`config.mk`:
```
export PLATFORM = ihp-sg13g2
export DESIGN_NAME = lpddr2_mr_access_seq_flat
export DESIGN_NICKNAME = d
export VERILOG_FILES = /design/src/rtl/lpddr2_mr_access_seq_if.sv /design/src/rtl/lpddr2_mr_access_seq.sv /design/src/flat_wrapper.sv
export SDC_FILE = /design/constraint.sdc
export NUM_CORES = 1
export LEC_CHECK = 0
export ABC_AREA = 0
export BUFFER_PORTS_ARGS = -buffer_cell sg13g2_buf_4
export CORE_UTILIZATION = 40
export DETAILED_ROUTE_END_ITERATION = 16
export PLACE_DENSITY = 0.74
export SYNTH_ARGS = -nofsm -noshare
export SYNTH_HDL_FRONTEND = slang
export SYNTH_SLANG_ARGS = --single-unit
```
`constraint.sdc`:
```
create_clock -name ctl_clk -period 2.7 [get_ports ctl_clk]
set_clock_uncertainty 0.15 [all_clocks]
set_input_delay 0.405 -clock ctl_clk [delete_from_list [all_inputs] [get_ports ctl_clk]]
set_output_delay 0.405 -clock ctl_clk [all_outputs]
set_load 0.02 [all_outputs]
```
`src/rtl/lpddr2_mr_access_seq_if.sv`:
```
// lpddr2_mr_access_seq_if: host request/response, arbiter handshake and decoder command bus
// of the LPDDR2 mode-register access sequencer.
interface lpddr2_mr_access_seq_if #(
    parameter int CFG_MEM_IF_CHIP = 1
);
    logic                       ctl_cal_success;
    logic                       cmd_req_valid;
    logic                       cmd_req_ready;
    logic                       cmd_req_read;
    logic [CFG_MEM_IF_CHIP-1:0] cmd_req_chip;
    logic [7:0]                 cmd_req_ma;
    logic [7:0]                 cmd_req_op;
    logic                       cmd_rsp_valid;
    logic [7:0]                 cmd_rsp_data;
    logic                       cmd_rsp_err;
    logic                       bus_req;
    logic                       bus_gnt;
    logic                       do_lmr;
    logic                       do_lmr_read;
    logic [CFG_MEM_IF_CHIP-1:0] to_chip;
    logic [7:0]                 to_lmr;
    logic [7:0]                 lmr_opcode;
    logic                       mrr_rdata_valid;
    logic [7:0]                 mrr_rdata;

    modport slave (
        input  ctl_cal_success, cmd_req_valid, cmd_req_read, cmd_req_chip, cmd_req_ma, cmd_req_op,
               bus_gnt, mrr_rdata_valid, mrr_rdata,
        output cmd_req_ready, cmd_rsp_valid, cmd_rsp_data, cmd_rsp_err, bus_req, do_lmr,
               do_lmr_read, to_chip, to_lmr, lmr_opcode
    );

    modport master (
        output ctl_cal_success, cmd_req_valid, cmd_req_read, cmd_req_chip, cmd_req_ma, cmd_req_op,
               bus_gnt, mrr_rdata_valid, mrr_rdata,
        input  cmd_req_ready, cmd_rsp_valid, cmd_rsp_data, cmd_rsp_err, bus_req, do_lmr,
               do_lmr_read, to_chip, to_lmr, lmr_opcode
    );
endinterface

```
`src/rtl/lpddr2_mr_access_seq.sv`:
```
// lpddr2_mr_access_seq: sequences LPDDR2 MRW/MRR commands with tMRW/tMRR spacing and MRR capture.
// Optional MRR data timeout enabled by defining LPDDR2_MRR_TIMEOUT_EN.
module lpddr2_mr_access_seq #(
    parameter int CFG_MEM_IF_CHIP = 1,
    parameter int CFG_TMRW        = 5,
    parameter int CFG_TMRR        = 2,
    parameter int CFG_MRR_TIMEOUT = 63
) (
    input  logic                         ctl_clk,
    input  logic                         ctl_reset_n,
    lpddr2_mr_access_seq_if.slave        io_mr
);
    localparam logic [2:0] S_IDLE  = 3'd0;
    localparam logic [2:0] S_CHECK = 3'd1;
    localparam logic [2:0] S_REQ   = 3'd2;
    localparam logic [2:0] S_ISSUE = 3'd3;
    localparam logic [2:0] S_WAIT  = 3'd4;
    localparam logic [2:0] S_RESP  = 3'd5;

    if (CFG_TMRW < 1 || CFG_TMRW > 255 || CFG_TMRR < 1 || CFG_TMRR > 255 ||
        CFG_MRR_TIMEOUT < 1 || CFG_MRR_TIMEOUT > 255) begin : g_bad_cfg
        $error("lpddr2_mr_access_seq: timing parameter outside 1..255");
    end

    logic [2:0]                 r_state;
    logic                       r_read;
    logic [CFG_MEM_IF_CHIP-1:0] r_chip;
    logic [7:0]                 r_ma;
    logic [7:0]                 r_op;
    logic [7:0]                 r_cnt;
    logic                       r_cap;
    logic [7:0]                 r_data;
    logic                       r_ready;
    logic                       r_rsp_valid;
    logic [7:0]                 r_rsp_data;
    logic                       r_rsp_err;
    logic                       r_bus_req;
    logic                       r_do_lmr;
    logic                       r_do_lmr_read;
    logic [CFG_MEM_IF_CHIP-1:0] r_to_chip;
    logic [7:0]                 r_to_lmr;
    logic [7:0]                 r_lmr_opcode;

    logic [2:0] w_next;
    logic       w_err;
    logic       w_tout;
    logic       w_drv;
    logic       w_have;
    logic [7:0] w_rsp_data;

    // Data strobe in the exit cycle counts as captured so the response follows it directly.
    assign w_have     = r_cap || io_mr.mrr_rdata_valid;
    assign w_drv      = (w_next == S_ISSUE) || (w_next == S_WAIT);
    assign w_rsp_data = (r_state == S_WAIT && r_read && !w_err) ?
                        (r_cap ? r_data : io_mr.mrr_rdata) : 8'h00;

`ifdef LPDDR2_MRR_TIMEOUT_EN
    logic [7:0] r_tcnt;
    always_ff @(posedge ctl_clk or negedge ctl_reset_n)
        if (!ctl_reset_n) r_tcnt <= 8'd0;
        else if (r_state == S_REQ) r_tcnt <= 8'(CFG_MRR_TIMEOUT - 1);
        else if (r_tcnt != 8'd0) r_tcnt <= r_tcnt - 8'd1;
    assign w_tout = r_read && !w_have && (r_tcnt == 8'd0);
`else
    assign w_tout = 1'b0;
`endif

    always_comb begin
        w_next = r_state;
        w_err  = 1'b0;
        case (r_state)
            S_IDLE:  w_next = (io_mr.cmd_req_valid && r_ready) ? S_CHECK : S_IDLE;
            S_CHECK: begin
                w_err  = !(|r_chip) || (r_read && !$onehot(r_chip));
                w_next = w_err ? S_RESP : S_REQ;
            end
            S_REQ: begin
                w_err  = !io_mr.ctl_cal_success;
                w_next = w_err ? S_RESP : (io_mr.bus_gnt ? S_ISSUE : S_REQ);
            end
            S_ISSUE: w_next = S_WAIT;
            S_WAIT: begin
                w_err  = w_tout;
                w_next = (w_tout || (r_cnt == 8'd0 && (!r_read || w_have))) ? S_RESP : S_WAIT;
            end
            default: w_next = S_IDLE;
        endcase
    end

    always_ff @(posedge ctl_clk or negedge ctl_reset_n) begin
        if (!ctl_reset_n) begin
            r_state <= S_IDLE;
            r_read  <= 1'b0;
            r_chip  <= '0;
            r_ma    <= 8'h00;
            r_op    <= 8'h00;
            r_cnt   <= 8'd0;
            r_cap   <= 1'b0;
            r_data  <= 8'h00;
        end else begin
            r_state <= w_next;
            if (r_state == S_IDLE && w_next == S_CHECK) begin
                r_read <= io_mr.cmd_req_read;
                r_chip <= io_mr.cmd_req_chip;
                r_ma   <= io_mr.cmd_req_ma;
                r_op   <= io_mr.cmd_req_op;
                r_cap  <= 1'b0;
            end else if ((r_state == S_ISSUE || r_state == S_WAIT) && io_mr.mrr_rdata_valid && !r_cap) begin
                r_cap  <= 1'b1;
                r_data <= io_mr.mrr_rdata;
            end
            // Loaded while in REQ so ISSUE already holds tMRx-1; saturates at zero afterwards.
            if (r_state == S_REQ)
                r_cnt <= r_read ? 8'(CFG_TMRR - 1) : 8'(CFG_TMRW - 1);
            else if (r_cnt != 8'd0)
                r_cnt <= r_cnt - 8'd1;
        end
    end

    // Outputs are registered from the next state so they line up with the state they describe.
    always_ff @(posedge ctl_clk or negedge ctl_reset_n) begin
        if (!ctl_reset_n) begin
            r_ready       <= 1'b0;
            r_rsp_valid   <= 1'b0;
            r_rsp_data    <= 8'h00;
            r_rsp_err     <= 1'b0;
            r_bus_req     <= 1'b0;
            r_do_lmr      <= 1'b0;
            r_do_lmr_read <= 1'b0;
            r_to_chip     <= '0;
            r_to_lmr      <= 8'h00;
            r_lmr_opcode  <= 8'h00;
        end else begin
            r_ready       <= (w_next == S_IDLE) && io_mr.ctl_cal_success;
            r_rsp_valid   <= w_next == S_RESP;
            r_rsp_data    <= (w_next == S_RESP) ? w_rsp_data : 8'h00;
            r_rsp_err     <= w_err;
            r_bus_req     <= (w_next == S_REQ) || w_drv;
            r_do_lmr      <= (w_next == S_ISSUE) && !r_read;
            r_do_lmr_read <= (w_next == S_ISSUE) && r_read;
            r_to_chip     <= w_drv ? r_chip : '0;
            r_to_lmr      <= w_drv ? r_ma : 8'h00;
            r_lmr_opcode  <= (w_drv && !r_read) ? r_op : 8'h00;
        end
    end

    assign io_mr.cmd_req_ready = r_ready;
    assign io_mr.cmd_rsp_valid = r_rsp_valid;
    assign io_mr.cmd_rsp_data  = r_rsp_data;
    assign io_mr.cmd_rsp_err   = r_rsp_err;
    assign io_mr.bus_req       = r_bus_req;
    assign io_mr.do_lmr        = r_do_lmr;
    assign io_mr.do_lmr_read   = r_do_lmr_read;
    assign io_mr.to_chip       = r_to_chip;
    assign io_mr.to_lmr        = r_to_lmr;
    assign io_mr.lmr_opcode    = r_lmr_opcode;
endmodule

```
`src/flat_wrapper.sv`:
```
// flat-port wrapper written by rule: the top's interface ports become plain ports
module lpddr2_mr_access_seq_flat 
#(
    parameter int CFG_MEM_IF_CHIP = 1,
    parameter int CFG_TMRW        = 5,
    parameter int CFG_TMRR        = 2,
    parameter int CFG_MRR_TIMEOUT = 63
)
  (ctl_clk, ctl_reset_n, io_mr_ctl_cal_success, io_mr_cmd_req_valid, io_mr_cmd_req_read, io_mr_cmd_req_chip, io_mr_cmd_req_ma, io_mr_cmd_req_op, io_mr_bus_gnt, io_mr_mrr_rdata_valid, io_mr_mrr_rdata, io_mr_cmd_req_ready, io_mr_cmd_rsp_valid, io_mr_cmd_rsp_data, io_mr_cmd_rsp_err, io_mr_bus_req, io_mr_do_lmr, io_mr_do_lmr_read, io_mr_to_chip, io_mr_to_lmr, io_mr_lmr_opcode);
  lpddr2_mr_access_seq_if #(.CFG_MEM_IF_CHIP(CFG_MEM_IF_CHIP)) io_mr_i ();
  input  logic ctl_clk;
  input  logic ctl_reset_n;
  input wire logic [$bits(io_mr_i.ctl_cal_success)-1:0] io_mr_ctl_cal_success;
  input wire logic [$bits(io_mr_i.cmd_req_valid)-1:0] io_mr_cmd_req_valid;
  input wire logic [$bits(io_mr_i.cmd_req_read)-1:0] io_mr_cmd_req_read;
  input wire logic [$bits(io_mr_i.cmd_req_chip)-1:0] io_mr_cmd_req_chip;
  input wire logic [$bits(io_mr_i.cmd_req_ma)-1:0] io_mr_cmd_req_ma;
  input wire logic [$bits(io_mr_i.cmd_req_op)-1:0] io_mr_cmd_req_op;
  input wire logic [$bits(io_mr_i.bus_gnt)-1:0] io_mr_bus_gnt;
  input wire logic [$bits(io_mr_i.mrr_rdata_valid)-1:0] io_mr_mrr_rdata_valid;
  input wire logic [$bits(io_mr_i.mrr_rdata)-1:0] io_mr_mrr_rdata;
  output wire logic [$bits(io_mr_i.cmd_req_ready)-1:0] io_mr_cmd_req_ready;
  output wire logic [$bits(io_mr_i.cmd_rsp_valid)-1:0] io_mr_cmd_rsp_valid;
  output wire logic [$bits(io_mr_i.cmd_rsp_data)-1:0] io_mr_cmd_rsp_data;
  output wire logic [$bits(io_mr_i.cmd_rsp_err)-1:0] io_mr_cmd_rsp_err;
  output wire logic [$bits(io_mr_i.bus_req)-1:0] io_mr_bus_req;
  output wire logic [$bits(io_mr_i.do_lmr)-1:0] io_mr_do_lmr;
  output wire logic [$bits(io_mr_i.do_lmr_read)-1:0] io_mr_do_lmr_read;
  output wire logic [$bits(io_mr_i.to_chip)-1:0] io_mr_to_chip;
  output wire logic [$bits(io_mr_i.to_lmr)-1:0] io_mr_to_lmr;
  output wire logic [$bits(io_mr_i.lmr_opcode)-1:0] io_mr_lmr_opcode;
  assign io_mr_i.ctl_cal_success = io_mr_ctl_cal_success;
  assign io_mr_i.cmd_req_valid = io_mr_cmd_req_valid;
  assign io_mr_i.cmd_req_read = io_mr_cmd_req_read;
  assign io_mr_i.cmd_req_chip = io_mr_cmd_req_chip;
  assign io_mr_i.cmd_req_ma = io_mr_cmd_req_ma;
  assign io_mr_i.cmd_req_op = io_mr_cmd_req_op;
  assign io_mr_i.bus_gnt = io_mr_bus_gnt;
  assign io_mr_i.mrr_rdata_valid = io_mr_mrr_rdata_valid;
  assign io_mr_i.mrr_rdata = io_mr_mrr_rdata;
  assign io_mr_cmd_req_ready = io_mr_i.cmd_req_ready;
  assign io_mr_cmd_rsp_valid = io_mr_i.cmd_rsp_valid;
  assign io_mr_cmd_rsp_data = io_mr_i.cmd_rsp_data;
  assign io_mr_cmd_rsp_err = io_mr_i.cmd_rsp_err;
  assign io_mr_bus_req = io_mr_i.bus_req;
  assign io_mr_do_lmr = io_mr_i.do_lmr;
  assign io_mr_do_lmr_read = io_mr_i.do_lmr_read;
  assign io_mr_to_chip = io_mr_i.to_chip;
  assign io_mr_to_lmr = io_mr_i.to_lmr;
  assign io_mr_lmr_opcode = io_mr_i.lmr_opcode;
  lpddr2_mr_access_seq #(.CFG_MEM_IF_CHIP(CFG_MEM_IF_CHIP), .CFG_TMRW(CFG_TMRW), .CFG_TMRR(CFG_TMRR), .CFG_MRR_TIMEOUT(CFG_MRR_TIMEOUT)) u_core (.ctl_clk(ctl_clk), .ctl_reset_n(ctl_reset_n), .io_mr(io_mr_i));
endmodule
```
Yosys cells after proc, flatten, opt, wreduce, memory -nomap -nowiden
Index checks and enable logic that the tools add are counted.
- bits in registers: 69
- bits of input ports: 32
- output and inout port bits: 31
- word-level logic and storage cells: 77
- add/sub/neg operators: 1
- eq/ne operators: 9
- multiplexer cells: 18
- bitwise gates (word level): 1
- reduce and logical (&&, ||, !) cells: 30
- operators with widths (kind ; number):
    8-bit 2-to-1 mux ; 7
    3-bit case mux with 5 select lines ; 1
    3-bit by 2-bit == test with 1-bit output (second input constant) ; 4
    1-bit logical AND ; 12
    3-bit == test (second input constant) ; 3
    3-bit 2-to-1 mux ; 3
    8-bit zero test ; 1
    8-bit nonzero test ; 1
    8-bit by 1-bit subtractor with 8-bit output (second input constant) ; 1
    3-bit by 1-bit == test with 1-bit output (second input constant) ; 2
    3-bit zero test ; 2
    1-bit logical OR ; 6
    1-bit 2-to-1 mux ; 6
    1-bit zero test ; 5
    2-bit nonzero test ; 2
    1-bit case mux with 2 select lines ; 1
    2-bit AND reduction ; 1
    1-bit NOT ; 1

Logic depth before layout (Yosys ltp)
Gate-level depths: netlist of run 1.
- depth in word-level cells: 9
- depth in mapped cells: 7
- gate-level depth less buffers: 5

Worst setup path after synthesis of run 1
Ideal clock, no wire load.
- path kind: input-to-reg
- start point: input io_mr_cmd_req_valid
- end point: register u_core.r_ma[4]
- library setup time: 0.122 ns
- arrival: 0.999 ns
- required time: 2.428 ns
- path slack: 1.429 ns
- stages: 5
- path buffers: 2
- path through: nand3b_1 > nor2_1 > buf_2 > buf_2 > mux2_1
- cells in the longest elaborated chain, start to end: 5
- ends and longest elaborated chain (element ; RTL line ; text):
    start: declaration ; flat_wrapper.sv:14 ; input wire logic [$bits(io_mr_i.cmd_req_valid)-1:0] io_mr_cmd_req_valid;
    1-bit logical AND ; lpddr2_mr_access_seq.sv:72 ; S_IDLE: w_next = (io_mr.cmd_req_valid && r_ready) ? S_CHECK : S_IDLE;
    1-bit 2-to-1 mux ; lpddr2_mr_access_seq.sv:72 ;
    3-bit case mux with 5 select lines ; lpddr2_mr_access_seq.sv:71 ; case (r_state)
    3-bit by 1-bit == test with 1-bit output ; lpddr2_mr_access_seq.sv:102 ; if (r_state == S_IDLE && w_next == S_CHECK) begin
    1-bit logical AND ; lpddr2_mr_access_seq.sv:102 ;
    end signal: assignment ; lpddr2_mr_access_seq.sv:105 ; r_ma <= io_mr.cmd_req_ma;
    end: declaration ; lpddr2_mr_access_seq.sv:28 ; logic [7:0] r_ma;
Every way passes these cells.
A chain may end at the register's enable or synchronous reset.

Worst setup path in the final report of run 1
- start point: register u_core.r_state[1]
- end point: register u_core.r_op[4]
- cells in the longest elaborated chain, start to end: 4
- elaborated cells between the ends (all ways): 8
- classes of those cells: eq/ne: 5; mux: 1; reduce/logical: 2
- ends and longest elaborated chain (element ; RTL line ; text):
    start: declaration ; lpddr2_mr_access_seq.sv:25 ; logic [2:0] r_state;
    start signal: assignment ; lpddr2_mr_access_seq.sv:101 ; r_state <= w_next;
    3-bit == test (tied with other cells) ; lpddr2_mr_access_seq.sv:71 ;
    3-bit case mux with 5 select lines ; lpddr2_mr_access_seq.sv:71 ;
    3-bit by 1-bit == test with 1-bit output ; lpddr2_mr_access_seq.sv:102 ;
    1-bit logical AND (*) ; lpddr2_mr_access_seq.sv:102 ;
    end signal: assignment ; lpddr2_mr_access_seq.sv:106 ; r_op <= io_mr.cmd_req_op;
    end: declaration ; lpddr2_mr_access_seq.sv:29 ; logic [7:0] r_op;
Mark *: on every way between the ends. The rest lies on a longest branch, timed or not.

==> reports/metrics.cfg, run 1 <==
[run_status]
status=finished, violations left
violations=max-fanout violations

[route]
drt-metal2-wl_mm=4.760
wl_metal4_um=87
antenna_left=0
dr_total_vias=1887
routedWlPerCell_um=24.49
routed-wl-metal3_mm=3.379
dr.pass1.iters=6
viasPerCell=5.616
drc_errors=0
wl_mm=8.227
drtIter0Drc=81

[setup_path]
path_cells=buf_1 > nand3b_1 > nor2_1 > buf_1 > buf_1 > nand2_1 > o21ai_1
cp-end-kind=register
crit_buf_inv=3
start_kind=register
setup.worst_path.class=reg -> reg
crit_path_top_delay_cell=nor2_1
path_delay_family=simple AND/OR/NAND/NOR gates
critPathRequiredTime_ps=2740
critPathArrivalTime_ps=1650
rrSetupSlack_ps=1100
cpPeakStageDelay_ps=300
critPathMostFrequentCell=buf_1
cp_max_fo=8

[power]
ir_worst_vdd_uv=7243
total_power_mw=3.418
p_per_area_nw_per_um2=528.4
p_leak_nw=407.8

[die]
initial_core_util=0.4129
die_w_um=147.5
die_y_um=147.5
die_area_um2=21750
io_pins=63
row_count=29
taps=0
core_area_um2=12260

[global_routing]
grt-ovfl-total=0
grt_pass1_vias=2078
grt_use_total=0.05559
grt_max_degree=17
grt_pass1_wl_mm=13.26
antenna_found_initial=0

[finish]
final_layout_size_suffix_gt1_frac=0.2738
fill_cells=666
seqCellArea_um2=3380
multi_input_area_um2=1510
nets=359
stdcell_count=336
diodes=0
areaGrowthSynthToFinish_pct=27.78

[clock_tree]
cts_tree=built
clock_latency_ps=330
cts.root.buffer_cell=buf_4
clkSinkCount=69
cts_buffers=17
clockBufferDepth=2
hold_buffers=0
htreeDepth=4
clkTransAtPathRegs_ps=30
cts_resized=0
postCtsSetupBuffers=0

[logic_synthesis]
yosys_warnings=1
yosysSeqAreaShare=0.6678
postSynthCellCount=236
synth_area_um2=5062
ys_types=29
syn_avg_cell_area_um2=21.45
synthesis.nets=268
ys_seq_elements=69
ys.flop_type=dfrbpq_1

[sta]
hold_viol_final=0
drv_fanout=1
finalSetupTns_ps=0
worstMarginPinSlew_ps=532.9
drv_slew=0
fin_crit_sh=0.5933
setup-violations-final=0
fin_crit_ps=1602
rsz0062_at_grt=false
fmax_ghz=0.6242
slew_headroom=0.7875

[placement]
place_congestion=0.4805
dp.cells=308
io_buffers=62
place_hpwl_mm=6.284

[min_path]
holdCritPathClass=in -> reg

[job]
cap_violations=0

==> routing by layer <==
layer	vias up	track usage	part of all wire
Metal5	-	0	0
Metal4	0	0	0.011
Metal1	1045	-	-
Metal2	823	0.1468	0.58
Metal3	19	0.08310	0.41
==> synthesized netlist by cell type, types with 2 or more instances <==
cell / instances / area share
or2_1: 3 / 0.0054
nor3_1: 12 / 0.022
buf_1: 2 / 0.0029
a22oi_1: 3 / 0.0064
inv_1: 13 / 0.014
buf_2: 8 / 0.014
nand3b_1: 5 / 0.013
nor2b_1: 10 / 0.018
nand2b_1: 2 / 0.0036
nand3_1: 2 / 0.0036
dfrbpq_1: 69 / 0.67
nor2_1: 9 / 0.013
or4_1: 2 / 0.0057
or3_1: 3 / 0.0075
o21ai_1: 13 / 0.023
a21oi_1: 16 / 0.029
nor2_2: 9 / 0.019
mux2_1: 18 / 0.065
and2_1: 11 / 0.020
nand2_1: 17 / 0.024
==> flip-flops by register name (all words and copies together) (netlist names), 3 cells and up <==
signal	flops
u_core.r_ma	8
u_core.r_data	8
u_core.io_mr.cmd_rsp_data	8
u_core.r_op	8
u_core.io_mr.lmr_opcode	8
u_core.r_state	3
u_core.io_mr.to_lmr	8
u_core.r_cnt	8
==> layout by cell type, fill, tap and decap left out <==
master     n
nor2b_1   10
nand3_1    2
and4_1     1
nor2_1     9
and2_1    11
nand3b_1   5
nor3_1    12
or3_1      3
and3_1     1
nor2_2     9
a21o_1     1
xor2_1     1
nand2b_1   2
dfrbpq_1  69
nor4_1     1
buf_2      2
or2_1      3
nand2_1   17
o21ai_1   13
a21oi_2    1
nor3_2     1
mux2_1    18
nand4_1    1
a21oi_1   16
buf_8     16
buf_4     63
or4_1      2
buf_1     19
inv_1     24
a22oi_1    3
==> through the flow <==
| stage | util | setup WS (ps) | cell area, um2 | hold slack [ps] |
|---|---|---|---|---|
| finish | 0.5276 | 1098 | 6468 | 86.25 |
| global route | 0.5276 | 947.5 | 6468 | 67.27 |
| detailed placement | 0.4908 | 1015 | 6017 | 113.7 |
| floorplan | - | 1429 | 5062 | 104.1 |
| global placement | 0.4908 | 1061 | 6017 | 111.9 |
| CTS | 0.5276 | 1104 | 6468 | 74.03 |
==> where the power goes <==
group	switching, mW	internal [mW]
logic	0.365	0.354
clock network	0.275	0.458
registers	0.107	1.86
==> cell families after synthesis <==
kind of cell           count (synthesis)  synth area share
AND/OR/NAND/NOR                       90            0.1670
flip-flops                            69            0.6678
AO/OA/AOI/OAI                         34           0.06378
buffers and inverters                 24           0.03405
multiplexers                          18           0.06452
XOR/XNOR                               1          0.002867
==> cell type report <==
cell class | instances | area share
sequential | 69 | 0.5226
multi-input combinational | 143 | 0.2334
timing repair buffer | 83 | 0.1633
clock buffer | 17 | 0.06059
inverter | 13 | 0.01094
clock inverter | 11 | 0.009257
==> worst reg2reg max path: stages, from the launching register on <==
cell and delay, ps:
dfrbpq_1 190, buf_1 130, nand3b_1 160, nor2_1 300, buf_1 240, buf_1 160
nand2_1 80, o21ai_1 40
==> worst paths after layout <==
path / start / endpoint / cells past startpoint
setup reg to reg: u_core.r_state[1]$_DFF_PN0_ / u_core.r_op[4]$_DFFE_PN0P_ / 7
min in group asynchronous: ctl_reset_n / u_core.r_data[6]$_DFFE_PN0P_ / 1
hold reg to reg: u_core.r_ma[5]$_DFFE_PN0P_ / u_core.io_mr.to_lmr[5]$_DFF_PN0_ / 1
hold / removal: io_mr_cmd_req_op[1] / u_core.r_op[1]$_DFFE_PN0P_ / 3
max in group asynchronous: ctl_reset_n / u_core.r_op[7]$_DFFE_PN0P_ / 4
setup / recovery: u_core.r_state[1]$_DFF_PN0_ / u_core.r_op[4]$_DFFE_PN0P_ / 7
Note: power is estimated with default switching activity, not from simulation.
==> inputs of run 2 (changes only) <==
ABC_AREA = 1   (was 0)
PLACE_DENSITY = 0.77   (was 0.74)
clock period = 1.3 ns   (was 2.7 ns; I/O delays follow)
==> reports/metrics.cfg, run 2 <==
[route]
drtIter0Drc=125  ; +54%
viasPerCell=5.345  ; -4.8%
dr_total_vias=2106  ; +12%
routedWlPerCell_um=23.10  ; -5.7%
dr.pass1.iters=4  ; -2
drc_errors=0  ; unchanged
wl_mm=9.101  ; +11%
antenna_left=0  ; unchanged

[setup_path]
crit_start=u_core.r_state[0]$_DFF_PN0_
cpPeakStageDelay_ps=200  ; -100 ps
path_delay_family=simple AND/OR/NAND/NOR gates
crit_path_end=u_core.io_mr.cmd_rsp_data[4]$_DFF_PN0_
critPathArrivalTime_ps=1360  ; -290 ps
start_kind=register
setup.worst_path.class=reg -> reg
worstSetupPathDepth=8  ; +1
cp-end-kind=register
critPathRequiredTime_ps=1350  ; -1390 ps
crit_path_top_delay_cell=dfrbpq_2
r2r-end=u_core.io_mr.cmd_rsp_data[4]$_DFF_PN0_
path_cells=inv_4 > nand3b_1 > nor2_1 > nand3_1 > nand2_2 > and2_2 > nand2_2 > nor2b_1
reg2regPathDepth=8  ; +1
critPathMostFrequentCell=nand2_2
rrSetupSlack_ps=-10  ; -1110 ps
cp_max_fo=8  ; unchanged
crit-reg2reg-launch=u_core.r_state[0]$_DFF_PN0_
crit_buf_inv=1  ; -2

[sta]
rsz0062_at_grt=true
worst_slack_ps=-11.80  ; -1110 ps
finalSetupTns_ps=-27.90  ; -27.90 ps
slew_headroom=0.9135  ; +0.1260
fmax_ghz=0.7623  ; +22%
worstMarginPinSlew_ps=217.0  ; -315.9 ps
hold_viol_final=0  ; unchanged
fin_crit_ps=1312  ; -290.1 ps
fin_crit_sh=1.009  ; +0.4158
drv_slew=0  ; unchanged
drv_fanout=1  ; unchanged
setup-violations-final=5  ; +5

[power]
p_leak_nw=378.0  ; -7.3%
p_per_area_nw_per_um2=1046  ; +98%
ir_worst_vdd_uv=9215  ; +27%
total_power_mw=7.409  ; +120%

[placement]
io_buffers=62  ; unchanged
place_hpwl_mm=6.259  ; -0.40%
place_congestion=0.4746  ; -1.2%
place_area_um2=5989  ; -0.45%

[logic_synthesis]
yosysSeqAreaShare=0.6844  ; +0.01668
synthesis.nets=271  ; +1.1%
yosys-top-cells-area=dfrbpq_1 68%, mux2_1 5.9%, nand2_1 5.0%, nor2b_1 4.4%, o21ai_1 3.5%
synth.largest_area_cell=dfrbpq_1
ys_seq_elements=69  ; unchanged
netlist.area_leader.share=0.6844  ; +0.01668
yosys_warnings=1  ; unchanged
synth.most_common_cell=dfrbpq_1
synth_area_um2=4939  ; -2.4%
ys_types=24  ; -17%
postSynthCellCount=239  ; +1.3%
ys_top_cells_by_count=69 x dfrbpq_1, 34 x nand2_1, 24 x inv_1, 24 x nor2b_1, 19 x o21ai_1
ys.flop_type=dfrbpq_1
syn_avg_cell_area_um2=20.66  ; -3.7%

[finish]
diodes=0  ; unchanged
areaGrowthSynthToFinish_pct=43.35
nets=417  ; +16%
final_layout_size_suffix_gt1_frac=0.2944  ; +0.02061
fin_area_um2=7080  ; +9.5%
fill_cells=600  ; -9.9%
mostFrequentLayoutCell=buf_4
layout_common_cells=64 x buf_4, 62 x dfrbpq_1, 36 x buf_1

[die]
row_count=29  ; unchanged
taps=0  ; unchanged
die_y_um=146.1  ; -0.94%
io_pins=63  ; unchanged
initial_core_util=0.4081  ; -0.004809
die_area_um2=21350  ; -1.9%
core_area_um2=12100  ; -1.3%
die_w_um=146.1  ; -0.94%

[global_routing]
grt_max_degree=17  ; unchanged
grt_pass1_vias=2086  ; +0.38%
grt_use_total=0.05828  ; +0.002686
grt-ovfl-total=0  ; unchanged
grt_pass1_wl_mm=13.56  ; +2.3%
antenna_found_initial=0  ; unchanged

[run_status]
status=finished, violations left
violations=max-fanout violations, negative setup slack

[min_path]
holdCritPathClass=in -> reg
hold_start=io_mr_mrr_rdata_valid

[clock_tree]
htreeDepth=4  ; unchanged
clkTransAtPathRegs_ps=30  ; about the same
clockBufferDepth=2  ; unchanged
clkSinkCount=69  ; unchanged
cts.root.buffer_cell=buf_4
clock_latency_ps=330  ; about the same
cts_tree=built
cts_buffers=17  ; unchanged

[job]
cap_violations=0  ; unchanged

==> run 2: cell types whose count changed after synthesis, sizes merged, moves of 7 or more <==
cell / previous run / this run
a21oi: 17 / 5
nor3: 13 / 6
and2: 11 / 1
inv: 13 / 26
nand2: 17 / 40
nor2b: 10 / 24
==> run 2: power by group <==
part           switching [mW]  internal (mW)
logic                   0.810          0.940
registers               0.234           3.89
clock network           0.579          0.951
total                    1.62           5.79
==> run 2: worst reg2reg max path: cells and delay by family, from the launching register on <==
kind,cells,stage delay [ps]
buffers and inverters,1,30
DFF,1,200
and+or+nand+nor,7,810
==> run 2: how the worst min path moves through the flow <==
stage | to | cells past startpoint
after floorplan | u_core.io_mr.lmr_opcode[0]$_DFF_PN0_ | 1
after global placement | u_core.io_mr.lmr_opcode[1]$_DFF_PN0_ | 1
after detailed placement | u_core.io_mr.to_lmr[6]$_DFF_PN0_ | 1
after CTS | u_core.r_data[3]$_DFFE_PN0P_ | 4
after global routing | u_core.r_cap$_DFFE_PN0P_ | 4
final | u_core.r_data[3]$_DFFE_PN0P_ | 4
==> run 2: metrics by stage <==
stage	utilization	instances	hold slack (ps)	setup WS, ps
CTS	0.5730	381	50.35	3.912
finish	0.5850	394	55.86	-11.80
floorplan	-	239	106.9	136.9
global route	0.5850	394	44.07	-145.1
detailed placement	0.4949	320	117.0	-29.66
global placement	0.4943	319	111.5	29.50
==> run 2: area by class of cell <==
type,count,area [um2],area share
timing repair buffer,134,1696,0.2396
inverter,26,156.0,0.02204
sequential,69,3393,0.4792
multi-input combinational,137,1383,0.1953
clock buffer,17,391.9,0.05536
clock inverter,11,59.88,0.008457
==> run 2: logic make-up (layout without fill, tap and decap cells) <==
group / count (synthesis) / in the layout / share of synthesized area
AO/OA/AOI/OAI: 28 / 28 / 0.05436
XOR/XNOR: 1 / 1 / 0.002939
buffers and inverters: 33 / 188 / 0.04004
flip-flops: 69 / 69 / 0.6844
multiplexers: 16 / 16 / 0.05878
AND/OR/NAND/NOR: 92 / 92 / 0.1594
==> run 2: metal layers <==
metal   up-vias  wire length [um]  track usage
Metal5        -                 0            0
Metal4        0               443            0
Metal3       59              3304      0.07913
Metal2      920              5353       0.1649
Metal1     1127                 -            -
==> run 2: timing repair <==
action,CTS,global route
setup endpoints to repair,20,37
gates resized for setup,0,20
gates cloned,0,0
hold buffers,28,0
endpoints found under the hold margin,38,0
pin swaps,3,10
setup buffers,5,13
==> inputs of run 3 (changes only) <==
PLACE_DENSITY = 0.74   (was 0.77)
clock period = 1.7 ns   (was 1.3 ns; I/O delays follow)
==> reports/metrics.cfg, run 3 (synthesized netlist as in run 2, its figures left out) <==
[sta]
hold_viol_final=0  ; unchanged
worstMarginPinSlew_ps=259.1  ; +42.11 ps
slew_headroom=0.8967  ; -0.01679
rsz0062_at_grt=false
drv_fanout=1  ; unchanged
hold_ws_ps=53.32  ; -2.545 ps
setup-violations-final=0  ; -5
fin_crit_sh=0.8272  ; -0.1819
finalSetupTns_ps=0  ; +27.90 ps
fmax_ghz=0.7111  ; -6.7%
drv_slew=0  ; unchanged
fin_crit_ps=1406  ; +94.43 ps

[die]
taps=0  ; unchanged
die_w_um=146.1  ; unchanged
row_count=29  ; unchanged
die_y_um=146.1  ; unchanged
core_area_um2=12100  ; unchanged
initial_core_util=0.4081  ; unchanged
die_area_um2=21350  ; unchanged
io_pins=63  ; unchanged

[finish]
areaGrowthSynthToFinish_pct=38.46
layout_common_cells=69 x dfrbpq_1, 63 x buf_4, 35 x inv_1
final_layout_size_suffix_gt1_frac=0.2575  ; -0.03696
nets=392  ; -6.0%
diodes=0  ; unchanged
mostFrequentLayoutCell=dfrbpq_1

[route]
drc_errors=0  ; unchanged
viasPerCell=5.344  ; about the same
dr_total_vias=1972  ; -6.4%
routedWlPerCell_um=22.14  ; -4.2%
drtIter0Drc=90  ; -28%
antenna_left=0  ; unchanged
wl_mm=8.168  ; -10%
dr.pass1.iters=4  ; unchanged

[clock_tree]
clkTransAtPathRegs_ps=30  ; about the same
cts_buffers=17  ; unchanged
cts_tree=built
htreeDepth=4  ; unchanged
clkSinkCount=69  ; unchanged
cts_resized=0  ; unchanged
cts.root.buffer_cell=buf_4
clock_latency_ps=330  ; about the same
clockBufferDepth=2  ; unchanged

[power]
ir_worst_vdd_uv=11310  ; +23%
p_per_area_nw_per_um2=803.7  ; -23%
p_leak_nw=389.7  ; +3.1%

[min_path]
hold_end=u_core.r_cap$_DFFE_PN0P_
hold_start=io_mr_mrr_rdata_valid
holdCritPathClass=in -> reg
hold_depth=3  ; -1

[setup_path]
setup.worst_path.class=reg -> reg
crit_start=u_core.r_cnt[4]$_DFFE_PN0P_
rrSetupSlack_ps=290  ; +310 ps
cp_max_fo=7  ; -1
cp-end-kind=register
critPathArrivalTime_ps=1460  ; +100 ps
start_kind=register
crit-reg2reg-launch=u_core.r_cnt[4]$_DFFE_PN0P_
reg2regPathDepth=10  ; +2
critPathRequiredTime_ps=1750  ; +400 ps
r2r-end=u_core.io_mr.to_lmr[4]$_DFF_PN0_

[global_routing]
use_metal4=0  ; unchanged
antenna_found_initial=0  ; unchanged
grt_pass1_vias=2163  ; +3.7%
busiest_layer=Metal2
grtUsagemetal3=0.08716  ; +0.008028
grt_max_degree=17  ; unchanged
grt_pass1_wl_mm=13.55  ; -0.10%
grt-ovfl-total=0  ; unchanged
grtUsagemetal2=0.1486  ; -0.01625
grt_use_total=0.05706  ; -0.001218

[placement]
place_congestion=0.5343  ; +13%
io_buffers=62  ; unchanged
place_hpwl_mm=6.284  ; +0.40%

[job]
cap_violations=0  ; unchanged

[run_status]
violations=max-fanout violations
status=finished, violations left

-- run 3: through the flow --
stage	area, um2	total power [mW]	setup slack [ps]	util	cells
floorplan	4939	3.889	536.9	-	239
global placement	5929	4.286	378.3	0.4900	313
detailed placement	5929	4.323	315.9	0.4900	313
CTS	6838	5.534	307.0	0.5651	369
global route	6838	5.766	156.4	0.5651	369
finish	6838	5.496	293.8	0.5651	369
-- run 3: per-layer routing --
metal	share of wire	routed length, um
Metal5	0	0
Metal4	0.017	136
Metal3	0.43	3491
Metal2	0.56	4539
-- run 3: how the worst max path moves through the flow --
stage	to	slack, ps	cells after the start
6_report	u_core.io_mr.to_lmr[4]$_DFF_PN0_	290	10
5_1_grt	u_core.io_mr.to_lmr[4]$_DFF_PN0_	160	10
4_1_cts	u_core.io_mr.to_lmr[4]$_DFF_PN0_	310	12
3_5_place_dp	u_core.io_mr.to_lmr[4]$_DFF_PN0_	320	10
3_3_place_gp	u_core.r_ma[7]$_DFFE_PN0P_	380	7
2_1_floorplan	u_core.io_mr.lmr_opcode[0]$_DFF_PN0_	540	9
-- run 3: cell type report --
class,count,area [um2]
Clock buffer,17,391.9
Inverter,26,145.2
Timing Repair Buffer,109,1501
Fill cell,610,5264
Clock inverter,11,59.88
Multi-Input combinational cell,137,1361
Sequential cell,69,3380
-- run 3: what timing repair did --
action,in CTS,in global routing
hold buffers,28,0
setup buffers,0,0
endpoints found under the hold margin,30,0
-- run 3: report_power, final --
group / internal (mW) / total, mW / switching (mW)
registers: 2.97 / 3.15 / 0.185
logic: 0.637 / 1.18 / 0.546
clock network: 0.727 / 1.16 / 0.436
total: 4.33 / 5.50 / 1.17
-- run 3: critical path: stages, from the launching register on --
cell and delay (ps):
dfrbpq_1 180, inv_1 50, nand3_1 130, nor3_2 150, nand3_1 150, nand2_2 80, nand2_2 80, nand2_2 60
inv_2 40, buf_1 130, nor2b_1 80
